<file path="src/rtl/adder_arbiter.sv">
// adder_arbiter: round-robin arbiter in front of a single shared adder.
// Each cycle at most one requester is granted (GNT is combinational); its
// operands are summed and the registered result appears one cycle later with
// RVALID, RID, Y and CB.
// Optional feature: define ADDER_ARB_CHAIN_EN to add the LOCK port and an
// ARB/LOCKED FSM that lets one requester chain multi-word adds through a
// saved carry. Without the macro the carry-in is always zero.
module adder_arbiter #(
  parameter int NREQ  = 4,
  parameter int WIDTH = 32
) (
  input  logic                          CLK,
  input  logic                          RSTN,
  input  logic [NREQ-1:0]               REQ,
  input  logic [NREQ*WIDTH-1:0]         A_IN,
  input  logic [NREQ*WIDTH-1:0]         B_IN,
`ifdef ADDER_ARB_CHAIN_EN
  input  logic [NREQ-1:0]               LOCK,
`endif
  output logic [NREQ-1:0]               GNT,
  output logic                          RVALID,
  output logic [$clog2(NREQ)-1:0]       RID,
  output logic [WIDTH-1:0]              Y,
  output logic                          CB
);

  localparam int IDW = $clog2(NREQ);

  // Round-robin pointer and registered result
  logic [IDW-1:0]   ptr_q, ptr_d;
  logic             rvalid_q, rvalid_d;
  logic [IDW-1:0]   rid_q, rid_d;
  logic [WIDTH-1:0] y_q, y_d;
  logic             cb_q, cb_d;

  // Round-robin search result
  logic             rr_found_s;
  logic [IDW-1:0]   rr_idx_s;
  int               idx_v;

  // Final grant decision (round-robin or chain owner)
  logic             grant_valid_s;
  logic [IDW-1:0]   grant_idx_s;
  logic             cin_s;
  logic [NREQ-1:0]  gnt_s;

  // Shared adder datapath
  logic [WIDTH-1:0] a_sel_s;
  logic [WIDTH-1:0] b_sel_s;
  logic [WIDTH:0]   sum_s;

`ifdef ADDER_ARB_CHAIN_EN
  typedef enum logic [0:0] {
    ST_ARB    = 1'b0,
    ST_LOCKED = 1'b1
  } state_e;

  state_e           state_q, state_d;
  logic [IDW-1:0]   owner_q, owner_d;
  logic             carry_q, carry_d;
`endif

  // Search REQ upward from the pointer, wrapping modulo NREQ; first set bit wins
  always_comb begin
    rr_found_s = 1'b0;
    rr_idx_s   = '0;
    idx_v      = 0;
    for (int k = 0; k < NREQ; k++) begin
      idx_v = int'(ptr_q) + k;
      if (idx_v >= NREQ) begin
        idx_v = idx_v - NREQ;
      end else begin
        idx_v = idx_v;
      end
      if (!rr_found_s && REQ[idx_v]) begin
        rr_found_s = 1'b1;
        rr_idx_s   = IDW'(idx_v);
      end else begin
        rr_found_s = rr_found_s;
      end
    end
  end

`ifdef ADDER_ARB_CHAIN_EN
  // While a chain is locked only the owner may be granted, using the saved carry
  always_comb begin
    grant_valid_s = 1'b0;
    grant_idx_s   = '0;
    cin_s         = 1'b0;
    if (state_q == ST_LOCKED) begin
      grant_valid_s = REQ[owner_q];
      grant_idx_s   = owner_q;
      cin_s         = carry_q;
    end else begin
      grant_valid_s = rr_found_s;
      grant_idx_s   = rr_idx_s;
      cin_s         = 1'b0;
    end
  end
`else
  // Without chaining the round-robin winner is always the grant and cin is zero
  always_comb begin
    grant_valid_s = rr_found_s;
    grant_idx_s   = rr_idx_s;
    cin_s         = 1'b0;
  end
`endif

  // One-hot grant, suppressed while reset is held so nothing looks granted
  always_comb begin
    gnt_s = '0;
    if (RSTN && grant_valid_s) begin
      gnt_s[grant_idx_s] = 1'b1;
    end else begin
      gnt_s = '0;
    end
  end

  // Operand mux for the granted requester and the shared adder
  always_comb begin
    a_sel_s = A_IN[grant_idx_s*WIDTH +: WIDTH];
    b_sel_s = B_IN[grant_idx_s*WIDTH +: WIDTH];
    sum_s   = {1'b0, a_sel_s} + {1'b0, b_sel_s} + {{WIDTH{1'b0}}, cin_s};
  end

  // Next result and pointer: capture the sum on a grant, otherwise hold
  always_comb begin
    ptr_d    = ptr_q;
    rvalid_d = 1'b0;
    rid_d    = rid_q;
    y_d      = y_q;
    cb_d     = cb_q;
    if (grant_valid_s) begin
      rvalid_d = 1'b1;
      rid_d    = grant_idx_s;
      y_d      = sum_s[WIDTH-1:0];
      cb_d     = sum_s[WIDTH];
      // Pointer moves just past the granted requester (owner+1 when a chain ends)
      if (grant_idx_s == IDW'(NREQ - 1)) begin
        ptr_d = '0;
      end else begin
        ptr_d = grant_idx_s + IDW'(1);
      end
    end else begin
      rvalid_d = 1'b0;
    end
  end

`ifdef ADDER_ARB_CHAIN_EN
  // Chain FSM: enter LOCKED on a LOCK grant, leave after the owner's last word
  always_comb begin
    state_d = state_q;
    owner_d = owner_q;
    carry_d = carry_q;
    case (state_q)
      ST_ARB: begin
        if (grant_valid_s && LOCK[grant_idx_s]) begin
          state_d = ST_LOCKED;
          owner_d = grant_idx_s;
          carry_d = sum_s[WIDTH];
        end else begin
          state_d = ST_ARB;
        end
      end
      ST_LOCKED: begin
        if (grant_valid_s) begin
          carry_d = sum_s[WIDTH];
          if (!LOCK[owner_q]) begin
            state_d = ST_ARB;
          end else begin
            state_d = ST_LOCKED;
          end
        end else begin
          state_d = ST_LOCKED;
        end
      end
      default: begin
        state_d = ST_ARB;
        owner_d = '0;
        carry_d = 1'b0;
      end
    endcase
  end

  // Chain state registers; reset abandons any chain in progress
  always_ff @(posedge CLK or negedge RSTN) begin
    if (!RSTN) begin
      state_q <= ST_ARB;
      owner_q <= '0;
      carry_q <= 1'b0;
    end else begin
      state_q <= state_d;
      owner_q <= owner_d;
      carry_q <= carry_d;
    end
  end
`endif

  // Pointer and result registers
  always_ff @(posedge CLK or negedge RSTN) begin
    if (!RSTN) begin
      ptr_q    <= '0;
      rvalid_q <= 1'b0;
      rid_q    <= '0;
      y_q      <= '0;
      cb_q     <= 1'b0;
    end else begin
      ptr_q    <= ptr_d;
      rvalid_q <= rvalid_d;
      rid_q    <= rid_d;
      y_q      <= y_d;
      cb_q     <= cb_d;
    end
  end

  assign GNT    = gnt_s;
  assign RVALID = rvalid_q;
  assign RID    = rid_q;
  assign Y      = y_q;
  assign CB     = cb_q;

endmodule

</file>
<file path="config.mk">
export PLATFORM = asap7
export DESIGN_NAME = adder_arbiter
export DESIGN_NICKNAME = d
export VERILOG_FILES = /design/src/rtl/adder_arbiter.sv
export SDC_FILE = /design/constraint.sdc
export NUM_CORES = 1
export LEC_CHECK = 0
export ABC_CLOCK_PERIOD_IN_PS = 920
export BUFFER_PORTS_ARGS = -buffer_cell BUFx4_ASAP7_75t_R
export CORE_ASPECT_RATIO = 0.7
export CORE_MARGIN = 0.75
export CORE_UTILIZATION = 58
export CORNER = TC
export DETAILED_ROUTE_END_ITERATION = 8
export PLACE_DENSITY = 0.95
export SLEW_MARGIN = 30
export SYNTH_ARGS = -nofsm -noshare
export SYNTH_HDL_FRONTEND = slang
export SYNTH_SLANG_ARGS = --single-unit
</file>
<file path="constraint.sdc">
# times in ps, capacitances in fF
create_clock -name CLK -period 920 [get_ports CLK]
set_input_delay 138 -clock CLK [delete_from_list [all_inputs] [get_ports CLK]]
set_output_delay 138 -clock CLK [all_outputs]
set_load 2 [all_outputs]
</file>
Yosys cells after proc, flatten, opt, wreduce, memory -nomap -nowiden
Index checks and enable logic that the tools add are counted. W data, S select, Z words.

Register bits after elaboration: 38. Output and inout bits: 40. Word-level logic and storage cells: 64. Input port bits: 262.

Multiplexer cells: 29. Reduce and logical (&&, ||, !) cells: 8. Equal/unequal tests: 1. Shifts and indexed selects: 2. $add $sub $neg: 9. Magnitude comparators: 10.

Operators by type and width (count): $shiftx A128 B8 Y32 (2); $lt A32 B4 Y1 const B (4); $mux W32 (4); $add A32 B32 Y33 (1); $mux W1 (14); $sub A3 B3 Y4 const B (3); $mux W2 (5); $ge A3 B3 Y1 const B (3); $bmux W1 S2 (4); $add A2 B2 Y3 const B (2); $logic_and A1 B1 Y1 (5); $mux W4 (1); $sub A2 B3 Y4 const B (1); $add A2 B1 Y3 const B (1); $ge A2 B3 Y1 const B (1); $logic_not A1 Y1 (3); $lt A2 B3 Y1 const B (1); $add A2 B1 Y2 const B (1); $demux W1 S2 (1); $eq A2 B2 Y1 const B (1); $ge A2 B1 Y1 const B (1).

Depth between registers and ports, before layout
Gate-level depths: netlist of the first run.

Depth in word-level cells: 20. Gate-level depth with buffers: 17. Gate-level depth less buffers: 15.

Least setup slack after synthesis of the first run
OpenSTA, ideal clock, no wires.

Kind: input to register. Start: in REQ[1]. End: reg y_q[26], in the netlist Y[26]. Path slack: 311.9 ps. Data arrival time: 589.3 ps. Stages: 17. Library setup time: 18.8 ps. Cells stage by stage: OAI21x1 > AO221x2 > OA21x2 > BUFx3 > BUFx2 > AND2x2 > OA22x2 > AND2x2 > FAx1 > INVx1 > MAJx2 > OA211x2 > OA21x2 > AOI211x1 > OA211x2 > AND4x1 > OR3x1.

Cells in the longest elaborated chain, start to end: 15. Elaborated cells between the ends (all ways): 29. Classes of those cells: add/sub (1); shift (2); mux (20); reduce/logical (6).

Ends and longest elaborated chain: start, declared (line 14) `input logic [NREQ-1:0] REQ,`; $bmux W1 S2 (line 75) `if (!rr_found_s && REQ[idx_v]) begin`; $mux W1 (not written as such) (2 in series) (line 75); $mux W1 (line 75); $logic_not A1 Y1 (line 75); $logic_and A1 B1 Y1 (line 75); $mux W1 (line 75); $logic_not A1 Y1 (line 75); $logic_and A1 B1 Y1 (line 75); $mux W1 (line 75); $logic_not A1 Y1 (line 75); $logic_and A1 B1 Y1 (line 75); $mux W2 (line 75); $shiftx A128 B8 Y32 (on tied branches) (line 121, 122); $add A32 B32 Y33 (line 123) `sum_s = {1'b0, a_sel_s} + {1'b0, b_sel_s} + {{WIDTH{1'b0}}, cin_s};`; end signal, assigned (line 211) `y_q <= y_d;`; end, declared (line 33) `logic [WIDTH-1:0] y_q, y_d;`.

Several ways; a longest one is shown, not always the timed one. The select of a mux whose other input is x is not followed. A chain may end at the register's enable or synchronous reset.

Final worst setup path of the first run
Start: in REQ[3]. End: reg y_q[29], in the netlist Y[29].

The elaborated chain is that of the path after synthesis.

==> reports/results.txt, run 1 <==
The run finished with clean final reports. Counting instances in the post-synthesis netlist gives the leading cell types as 118 x AND2x2_ASAP7_75t_R, 98 x AO21x1_ASAP7_75t_R, 83 x OA211x2_ASAP7_75t_R, 64 x AO211x2_ASAP7_75t_R, 55 x INVx1_ASAP7_75t_R. In the routed layout, each cell is associated on average with a via count of 8.51. The root buffer cell was BUFx4_ASAP7_75t_R. Summed over all nets, wire length on M3 after detailed routing comes to 1.41 mm. The tool flagged a number of max-cap violations equal to 0. The clock net sink count came out at 38. The min-delay analysis places its worst path in the category flop to flop. At the end of the flow, the number of nets in the layout was 1490. By area the synthesized netlist is led by AO211x2_ASAP7_75t_R 13%, DFFASRHQNx1_ASAP7_75t_R 12%, AND2x2_ASAP7_75t_R 8.6%. The M4 track demand over resource in global routing was 8.19%. After detailed routing, the average wire length per cell comes to 2.57 microns.

Static timing analysis puts the maximum clock frequency at 1380 MHz. Among all cell types in the netlist, the one instantiated most often is AND2x2_ASAP7_75t_R. The biggest area consumer among synthesized cells is AO211x2_ASAP7_75t_R. Of all nets on the critical path, the largest fanout is 94.

The delay of the slowest cell on the worst path is 74 ps. Synthesis produced 940 cells. Input and output buffers added on the ports amount to 301. In the post-route analysis, the smallest setup slack over all paths is 195 ps.

Setup violations remaining at the end of the flow were counted as 0. The element type at the critical path start was an input pin. The H-tree was split into 2 levels. Summing every instance area after synthesis gives 119 sq um.

Before CTS, the worst setup slack after placement is 173 ps. Together, buffers and inverters on the worst path number 3. In the final layout, the multi-input gates occupy 96.1 sq um. Walking the worst path, the cells encountered are BUFx4, NOR2x1, OR2x2, OAI21x1, BUFx10, BUFx24, AOI211x1, AOI211x1, OR2x2, AND4x1, AND5x1, NAND3x1, OA211x2, XNOR2x1, OA21x2. Among cell families on the critical path, the largest total delay comes from compound AO/OA/AOI/OAI gates.

Relative to the synthesized area, the layout overhead comes to 26.2%. The number of CTS-inserted buffers was 5. The tools report the total cell area at the placement stage as 149 sq um.

In this run the remaining antenna-violating nets after routing total 0. The run gives 16.0% as the total routing resource utilization after global routing. The Yosys warning count is 1, and the fraction of registers with async set/reset is 100%. The wire-length estimate of the detail-placed layout is 2.76 mm. After layout, the minimum clock period comes to 725 ps. The clock transition at the register clock pins on the worst setup and hold paths after CTS was 28 ps; the clock insertion delay at the later pin of the skew report was 59 ps.

Routability-driven placement congestion ratio: 0.635. Entering global routing, the biggest net connects 116 pins. The routed wire length on M4 was 649 microns.

Initial cell density of the core: 58.7%. The area share of the leading cell type in the synthesized netlist is 12.5%. TritonCTS built the clock tree.

The clock tree skew after final layout was 3.55 ps. The ratio of cells with drive above 1 in the final layout came out at 61.2%. The die is 18.7 microns wide.

In this run the count of I/O pins placed on the die edge is 302. Among all flip-flop cells after synthesis, the most frequent one is DFFASRHQNx1_ASAP7_75t_R. For the routing usage on M2, the log shows 38.1%. In this run, the number of DRC markers left after iteration 0 of detailed routing was 422. Critical path class: input pin to flop. The layer flagged by global routing as most heavily used is M2. For the final number of hold-violating endpoints, the log shows 0.

The clock passes through at most 2 buffers. Synthesis instantiated 52 different standard cells from the library. The die covers 252 sq um. The sequential cells in the finished layout cover a total of 14.4 sq um. The run gives 3.39 mm as the routed wire length. Adding up every negative setup slack in the final design gives 0 ps.

The count of final max-slew check failures is 0, and the total of flip-flops plus latches after synthesis is 38. The total vias in the final route was 11200; the placeable core region was 203 sq um. For this block, wires on M2 add up to 1.15 mm. The run gives 0 as the post-cts repair resize count. The number of iterations in the first detailed-routing pass was 4. The initialized floorplan defines 44 standard-cell rows.

The mean area per synthesized cell is 0.127 sq um, and the vertical extent of the die is 13.5 microns. Summed over all layers, the global routing overflow is 0. The first global-routing pass estimated 5.13 mm of wire. For the final non-filler cell area, the log shows 151 sq um. The standard cell with the maximum stage delay on the critical path is OAI21x1_ASAP7_75t_R. STA puts the critical path data required time at 963 ps.

The data arrival time at the worst-slack endpoint came out at 767 ps. Measured against its own limit, the worst slew margin works out to 33.3%. Count of filler cells inserted in the layout: 1000. The kind of end point of the critical path was a flop.

The sequential share of the synthesized area was 12.1%; the remaining design rule violation count was 0. For the cts-stage hold buffer count, the log shows 0. Setup repair after global routing left no endpoint under its margin. The M3 global-route usage is 27.6%. The number of global-route vias before repair was 10100; the slew at the pin closest to its max-slew limit was 213 ps. The number of setup buffers added after CTS is 0. Dividing the final minimum period by the clock period gives 78.8%. 0 antenna diodes ended up in the layout.
worst reg2reg max path, delay by kind of cell, from the launching register on:
kind | cells | stage delay [ps]
compound gates | 5 | 268
flops | 1 | 88
xor+xnor | 1 | 13
simple gates | 5 | 225
buf+inv | 2 | 97
cell families after synthesis:
kind of cell,synth area share [%]
flip-flops,12.1
other,0.0366
AO/OA/AOI/OAI,51.1
AND/OR/NAND/NOR,21.1
buffers and inverters,7.40
adder cells (fa/ha/maj),1.93
XOR/XNOR,6.37
registers in the layout, summed over array words and instances, names as in the netlist:
signal  flops
Y          32
RID         2
ptr_q       2
CB          1
RVALID      1
area by class of cell:
| type | instances | area share [%] |
|---|---|---|
| multi-input combinational | 774 | 63.8 |
| timing repair buffer | 315 | 21.8 |
| sequential | 38 | 9.55 |
| tap | 88 | 1.70 |
| inverter | 55 | 1.61 |
| tie | 38 | 1.10 |
| clock buffer | 5 | 0.338 |
| clock inverter | 3 | 0.164 |
through the flow:
stage / std cells / hold slack, ps / util [%]
after global routing: 1316 / 72.8 / 74.1
after CTS: 1313 / 69.8 / 73.7
after global placement: 1305 / 70.0 / 73.3
after detailed placement: 1305 / 70.3 / 73.3
final: 1316 / 70.1 / 74.1
after floorplan: 977 / 65.8 / -
metal layers:
layer / up-vias / part of all wire (%)
M6: 0 / 0
M1: 4092 / -
M7: - / 0
M4: 204 / 19
M3: 1152 / 42
M2: 5752 / 34
M5: 4 / 5.1
cell usage in the layout, fill, tap and decap left out, types with 22 or more instances in the layout:
master                   netlist  routed
AO211x2_ASAP7_75t_R           64      64
AND2x2_ASAP7_75t_R           118     118
INVx1_ASAP7_75t_R             55      54
OA21x2_ASAP7_75t_R            27      27
NAND2x1_ASAP7_75t_R           34      34
OR2x2_ASAP7_75t_R             22      22
XOR2x2_ASAP7_75t_R            22      22
TIEHIx1_ASAP7_75t_R            1      38
AOI211x1_ASAP7_75t_R          42      42
OA211x2_ASAP7_75t_R           83      83
DFFASRHQNx1_ASAP7_75t_R       38      38
NOR2x1_ASAP7_75t_R            35      35
OA22x2_ASAP7_75t_R            29      29
AND4x1_ASAP7_75t_R            24      24
BUFx4_ASAP7_75t_R              0     306
AO21x1_ASAP7_75t_R            98      98
path summary, 6_finish.rpt:
path                       startpoint     end  slack, ps  cells after the start
min                            RID[0]  RID[0]         70                      2
min in group asynchronous        RSTN    Y[2]         91                      1
max in group asynchronous        RSTN    Y[0]        798                      1
max                            REQ[3]   Y[29]        195                     15
min reg2reg                    RID[0]  RID[0]         70                      2
max reg2reg                  ptr_q[1]   Y[29]        215                     13
Power of run 1 is not shown: default switching activity piles up to over one toggle a cycle in this logic, so the estimate is an artifact.
==> inputs of run 2 (changes only) <==
--- a/config.mk
+++ b/config.mk
@@ -5,14 +5,14 @@
 export SDC_FILE = /design/constraint.sdc
 export NUM_CORES = 1
 export LEC_CHECK = 0
-export ABC_CLOCK_PERIOD_IN_PS = 920
+export ABC_CLOCK_PERIOD_IN_PS = 741
 export BUFFER_PORTS_ARGS = -buffer_cell BUFx4_ASAP7_75t_R
 export CORE_ASPECT_RATIO = 0.7
 export CORE_MARGIN = 0.75
-export CORE_UTILIZATION = 58
+export CORE_UTILIZATION = 54
 export CORNER = TC
 export DETAILED_ROUTE_END_ITERATION = 8
-export PLACE_DENSITY = 0.95
+export PLACE_DENSITY = 0.94
 export SLEW_MARGIN = 30
 export SYNTH_ARGS = -nofsm -noshare
 export SYNTH_HDL_FRONTEND = slang
==> constraint.sdc (replaced) <==
# times in ps, capacitances in fF
create_clock -name CLK -period 741 [get_ports CLK]
set_input_delay 111.15 -clock CLK [delete_from_list [all_inputs] [get_ports CLK]]
set_output_delay 111.15 -clock CLK [all_outputs]
set_load 2 [all_outputs]
==> reports/results.txt, run 2 (synthesized netlist as in run 1, its figures left out) <==
Vertical extent of the die: 13.9 microns (+3.2%). The required time of the worst setup path came out at 783 ps (-179 ps). For the worst slew margin relative to its limit, the log shows 50.7% (+17 points).

The number of port buffers is 301 (unchanged). The run gives 69.8 ps (-0.316 ps) as the minimum hold slack. The flow ran to the end, and the final reports show no timing, DRC or antenna violations. The run gives 2.81 ps (-0.747 ps) as the clock tree skew after final layout. Dividing the final minimum period by the clock period gives 84.2%. Walking the worst path, the cells encountered are OAI21x1, AO221x2, OA21x2, AND2x2, OA22x2, AND2x2, FAx1, INVx1, MAJx2, OA211x2, OA21x2, AOI211x1, OA211x2, AND4x1, OR3x1.

The number of standard-cell rows in the floorplan was 45 (+2.3%). The count of final max-slew check failures is 0 (unchanged). The tools report the level count of the clock H-tree as 2 (unchanged).

The first-pass GRT wire length is 5.24 mm (+2.2%), and the number of antenna diodes is 0 (unchanged). In the layout the commonest cells are 306 x BUFx4_ASAP7_75t_R, 118 x AND2x2_ASAP7_75t_R, 98 x AO21x1_ASAP7_75t_R. The cell depth of the worst flop-to-flop path works out to 15 (+2). The shortest clock period the worst path allows after layout was 624 ps. The data arrival time at the worst-slack endpoint came out at 666 ps (-101 ps). Standard cell with the maximum stage delay on the critical path: DFFASRHQNx1_ASAP7_75t_R. The routability-driven placement congestion ratio was 0.651 (+2.4%). The clock net sink count was 38 (unchanged); the total vias in the final route was 11100 (-0.71%). The initial cell density of the core was 55.3% (-3.4 points); the HPWL reported at the end of detailed placement was 2.94 mm (+6.4%). The post-layout utilization of the core was 69.9% (-4.3 points); the delay of the slowest cell on the worst path was 89 ps (+15 ps).

The count of filler cells inserted in the layout is 1050 (+5.0%). The run gives 0 (unchanged) as the final number of hold-violating endpoints. The first-iteration detailed-routing DRC count is 283 (-33%).

Top fanout value on the critical path: 33 (-65%). Clock insertion delay at the later pin of the skew report: 56 ps (-3 ps). The number of setup buffers added after CTS is 0 (unchanged). The number of global-route vias before repair is 10200 (+0.58%), and the total number of nets in the final design is 1494 (+0.27%). Setup repair after global routing left no endpoint under its margin. For the number of iterations in the first detailed-routing pass, the log shows 4 (unchanged).

The worst hold-check path type was input pin to asynchronous set/reset pin. The clock transition at the register clock pins on the worst setup and hold paths after CTS is 23 ps (-4 ps), and the highest achievable clock rate is 1600 MHz. For the number of ports placed on the die boundary, the log shows 302 (unchanged). The run gives 0 (unchanged) as the number of nets still failing antenna checks after routing. The placeable core region came out at 216 sq um (+6.1%). The average wire per standard cell was 2.63 microns (+2.0%); the post-cts repair resize count was 0 (unchanged). Beginning of the worst register-to-register path: ptr_q[1]. The leading cell type in the layout, fill and taps excluded is BUFx4_ASAP7_75t_R.

The detailed-route vias per instance is 8.42 (-1.2%). The largest net degree at the start of global routing was 56 (-52%). The source of the critical timing path is ptr_q[1]. The tools report the overall die area as 269 sq um (+6.7%). The tools report the cts-stage hold buffer count as 0 (unchanged). The remaining design rule violation count was 0 (unchanged); the total routing resource utilization after global routing was 15.2% (-0.77 points). The root buffer cell was BUFx4_ASAP7_75t_R.

The logs give 3.47 mm (+2.5%) for the routed wire length and 0 (unchanged) for the leftover overflow at the end of global routing. The worst setup path is launched from a flop. STA classifies the critical path endpoint as a flop. The ratio of cells with drive above 1 in the final layout is 61.4% (+0.13 points).

For the summed negative setup slack over all endpoints, the log shows 0 ps (unchanged). By startpoint and endpoint, the worst setup path is classified as flop to flop. The flip-flop count of the largest register after layout was 32 (unchanged); the maximum count of clock buffers along a single path was 2 (unchanged).

The logs give 5 (unchanged) for the number of CTS-inserted buffers and 0 (unchanged) for the count of max-cap constraint violations. The number of endpoints failing setup at the final stage was 0 (unchanged). The synthesis-to-layout area growth works out to 26.3% (about the same). TritonCTS built the clock tree. The slew at the pin closest to its max-slew limit was 158 ps (-55.7 ps); the floorplan die width was 19.3 microns (+3.3%).
## run 2: per-layer routing
metal,routed length [microns],global-route usage (%),part of all wire (%)
M2,1210,36.7,35
M3,1440,26.2,41
M4,641,7.78,18
M5,172,4.06,5.0
M6,6,0,0.17
M7,0,0,0
## run 2: final timing paths
kind                           to  slack (ps)
setup reg to reg            Y[26]         117
hold / removal              Y[31]          70
max in group asynchronous   Y[11]         644
min in group CLK           RID[0]          70
setup / recovery            Y[26]         117
hold reg to reg            RID[0]          70
## run 2: metrics by stage
stage | cells | setup slack, ps | cell area, sq um
2_1_floorplan | 977 | 160 | 121
3_3_place_gp | 1314 | 95.4 | 150
3_5_place_dp | 1314 | 86.5 | 150
4_1_cts | 1322 | 128 | 151
5_1_grt | 1322 | 105 | 151
6_report | 1322 | 117 | 151
## run 2: layout make-up
cell class | count | area (sq um) | area share (%)
multi-input combinational | 774 | 96.1 | 63.7
timing repair buffer | 319 | 32.6 | 21.6
sequential | 38 | 14.4 | 9.55
tap | 90 | 2.62 | 1.74
inverter | 55 | 2.42 | 1.60
tie | 38 | 1.66 | 1.10
clock buffer | 7 | 0.919 | 0.609
clock inverter | 1 | 0.0729 | 0.0483
## run 2: critical path, delay by kind of cell, from the launching register on
family	cells	cell delay, ps
AOI/OAI and AO/OA	8	317
adders and majority gates	2	53
buffers and inverters	1	19
DFF	1	89
and+or+nand+nor	4	115
Power of run 2 is left out for the same reason.
==> inputs of run 3 (changes only) <==
--- a/config.mk
+++ b/config.mk
@@ -5,14 +5,14 @@
 export SDC_FILE = /design/constraint.sdc
 export NUM_CORES = 1
 export LEC_CHECK = 0
-export ABC_CLOCK_PERIOD_IN_PS = 741
+export ABC_CLOCK_PERIOD_IN_PS = 520
 export BUFFER_PORTS_ARGS = -buffer_cell BUFx4_ASAP7_75t_R
 export CORE_ASPECT_RATIO = 0.7
 export CORE_MARGIN = 0.75
-export CORE_UTILIZATION = 54
+export CORE_UTILIZATION = 49
 export CORNER = TC
 export DETAILED_ROUTE_END_ITERATION = 8
-export PLACE_DENSITY = 0.94
+export PLACE_DENSITY = 0.91
 export SLEW_MARGIN = 30
 export SYNTH_ARGS = -nofsm -noshare
 export SYNTH_HDL_FRONTEND = slang
==> constraint.sdc (replaced) <==
# times in ps, capacitances in fF
create_clock -name CLK -period 520 [get_ports CLK]
set_input_delay 78 -clock CLK [delete_from_list [all_inputs] [get_ports CLK]]
set_output_delay 78 -clock CLK [all_outputs]
set_load 2 [all_outputs]
==> reports/results.txt, run 3 (synthesized netlist as in run 1, its figures left out) <==
The top fanout value on the critical path is 7 (-79%), and the shortest clock period the worst path allows after layout is 546 ps (-77.9 ps). Number of nets still failing antenna checks after routing: 0 (unchanged). The placeable core region was 241 sq um (+12%). On the critical path the largest part of the delay comes from compound AO/OA/AOI/OAI gates. For the number of standard-cell rows in the floorplan, the log shows 48 (+6.7%). The standard cell with the maximum stage delay on the critical path was DFFASRHQNx1_ASAP7_75t_R. The initial cell density of the core was 49.5% (-5.9 points); the number of antenna diodes was 0 (unchanged). The worst setup path is launched from a flop.

The count of final max-slew check failures was 0 (unchanged). Setup repair after global routing could not meet its margin everywhere. The flip-flop count of the largest register after layout came out at 32 (unchanged). The delay of the slowest cell on the worst path came out at 78 ps (-11 ps). The number of endpoints failing setup at the final stage is 21 (+21). The data arrival time at the worst-slack endpoint was 586 ps (-80 ps); the average wire per standard cell was 2.55 microns (-2.9%). The tools report the final instance count without filler cells as 1524 (+15%).

In this run the worst hold path is classified as input pin to asynchronous set/reset pin. The worst setup path is captured at a flop. Number of iterations in the first detailed-routing pass: 4 (unchanged). The worst setup path is of the flop to flop kind. The total routing resource utilization after global routing is 15.0% (-0.24 points). The total vias in the final route is 12200 (+10%).

The minimum setup slack among reg-to-reg paths was -26 ps (-143 ps). For the M3 wirelength from detailed routing, the log shows 1.76 mm (+23%). Slew at the pin closest to its max-slew limit: 110 ps (-47.8 ps). The count of buffering cells on the critical path with inverters included was 4 (+3).

The remaining design rule violation count was 0 (unchanged). The cell that appears most often on the critical path is AO21x1_ASAP7_75t_R. For the cell count after placement, the log shows 1473 (+12%).

The number of port buffers was 301 (unchanged). Leaving out fill and tap cells, the most frequent cells in the layout are 308 x BUFx4_ASAP7_75t_R, 162 x BUFx3_ASAP7_75t_R, 114 x AND2x2_ASAP7_75t_R. The clock transition at the register clock pins on the worst setup and hold paths after CTS works out to 25 ps (about the same).

The detailed-routing wirelength on M2 was 1.30 mm (+6.9%). The tools report the leftover overflow at the end of global routing as 0 (unchanged). The floorplan die width came out at 20.2 microns (+4.6%). The number of global-route vias before repair was 11300 (+11%); the largest net degree at the start of global routing was 51 (-8.9%). Number of CTS-inserted buffers: 5 (unchanged).

For the worst-case setup margin in the final layout, the log shows -25.9 ps (-143 ps). For the count of filler cells inserted in the layout, the log shows 1091 (+3.9%). The first-pass GRT wire length is 5.70 mm (+8.7%), and the total cell area at the placement stage is 165 sq um (+10%). The run gives 0 (unchanged) as the final number of hold-violating endpoints.

The part of the cycle the worst path needs came out at 105% (+21 points). The level count of the clock H-tree was 2 (unchanged); the synthesis-to-layout area growth was 44.2%. The flow ran to the end, but the final reports show violations. Walking the worst path, the cells encountered are BUFx3, OA211x2, OAI21x1, BUFx3, BUFx6f, BUFx12f, AO211x2, AO221x1, AOI22x1, AND5x2, OR4x2, AO21x1, AO21x1, XOR2x2, AO21x1. The routed wire length on M4 was 681 microns (+6.2%); the required time of the worst setup path was 560 ps (-223 ps). For the post-layout utilization of the core, the log shows 71.3% (+1.4 points).

The ratio of cells with drive above 1 in the final layout is 67.2% (+5.8 points), and the highest achievable clock rate is 1830 MHz (+14%). The logs give 294 sq um (+9.2%) for the overall die area and 38 (unchanged) for the clock net sink count. For the worst slew margin relative to its limit, the log shows 65.7% (+15 points).

The vertical extent of the die came out at 14.6 microns (+4.4%). The total number of nets in the final design came out at 1690 (+13%). The run gives 0.618 (-5.0%) as the routability-driven placement congestion ratio.

The summed negative setup slack over all endpoints was -264 ps (-264 ps); the clock tree skew after final layout was 3.10 ps (+0.290 ps). Leaving out fill and tap cells, the most frequent cell in the layout is BUFx4_ASAP7_75t_R. The logs give 328 (+16%) for the first-iteration detailed-routing DRC count and 0 (unchanged) for the count of max-cap constraint violations. Maximum count of clock buffers along a single path: 2 (unchanged). The final reports fail on setup timing. In this run the clock root is driven by a BUFx4_ASAP7_75t_R.

The final non-filler cell area is 172 sq um (+14%). TritonCTS built the clock tree. The routed wire length is 3.89 mm (+12%), and the detailed-route vias per instance is 8.04 (-4.5%).

The clock insertion delay at the later pin of the skew report came out at 56 ps (about the same). The HPWL reported at the end of detailed placement came out at 3.05 mm (+3.8%). The tools report the number of ports placed on the die boundary as 302 (unchanged).
-- run 3: cell count changes in the layout (fill, tap and decap cells not counted), sizes merged --
| cell | delta |
|---|---|
| BUF | +193 |
| INV | +1 |
| OA21 | +2 |
-- run 3: per-layer routing --
metal  part of all wire, %  track usage, %  vias to the layer above
M1                       -               -                     4497
M5                     3.7            2.61                        0
M7                       0               0                        -
M2                      33            35.7                     6350
M6                       0               0                        0
M3                      45            28.7                     1214
M4                      18            5.71                      188
-- run 3: timing repair --
| action | in CTS | in global routing |
|---|---|---|
| gates resized for setup | 25 | 32 |
| pin swaps | 9 | 43 |
| setup buffers | 9 | 21 |
| hold buffers | 0 | 0 |
| setup endpoints to repair | 22 | 21 |
| gates cloned | 8 | 6 |
| hold endpoints to repair | 0 | 0 |
-- run 3: worst paths after layout --
check                              start       end  cells past startpoint
worst max-delay path            ptr_q[1]     Y[21]                     15
worst min-delay path                RSTN    RVALID                      1
worst max register to register  ptr_q[1]     Y[21]                     15
worst min register to register    RID[1]    RID[1]                      2
max in group asynchronous           RSTN  ptr_q[1]                      1
min in group CLK                  RID[1]    RID[1]                      2
-- run 3: stage by stage --
stage / worst slack, ps / hold WS [ps]
6_report: -25.9 / 32.8
5_1_grt: -32.7 / 32.9
4_1_cts: -13.2 / 36.0
3_5_place_dp: -51.2 / 71.0
3_3_place_gp: -43.3 / 70.4
2_1_floorplan: -13.6 / 56.8
-- run 3: layout make-up --
class	count	area, sq um	share of cell area, %
Inverter	55	2.46	1.43
Clock buffer	6	0.685	0.398
Clock inverter	2	0.146	0.0847
Multi-Input combinational cell	776	96.9	56.3
Tie cell	38	1.66	0.965
Timing Repair Buffer	513	53.1	30.9
Tap cell	96	2.80	1.63
Sequential cell	38	14.4	8.37
Power of run 3 is left out for the same reason.
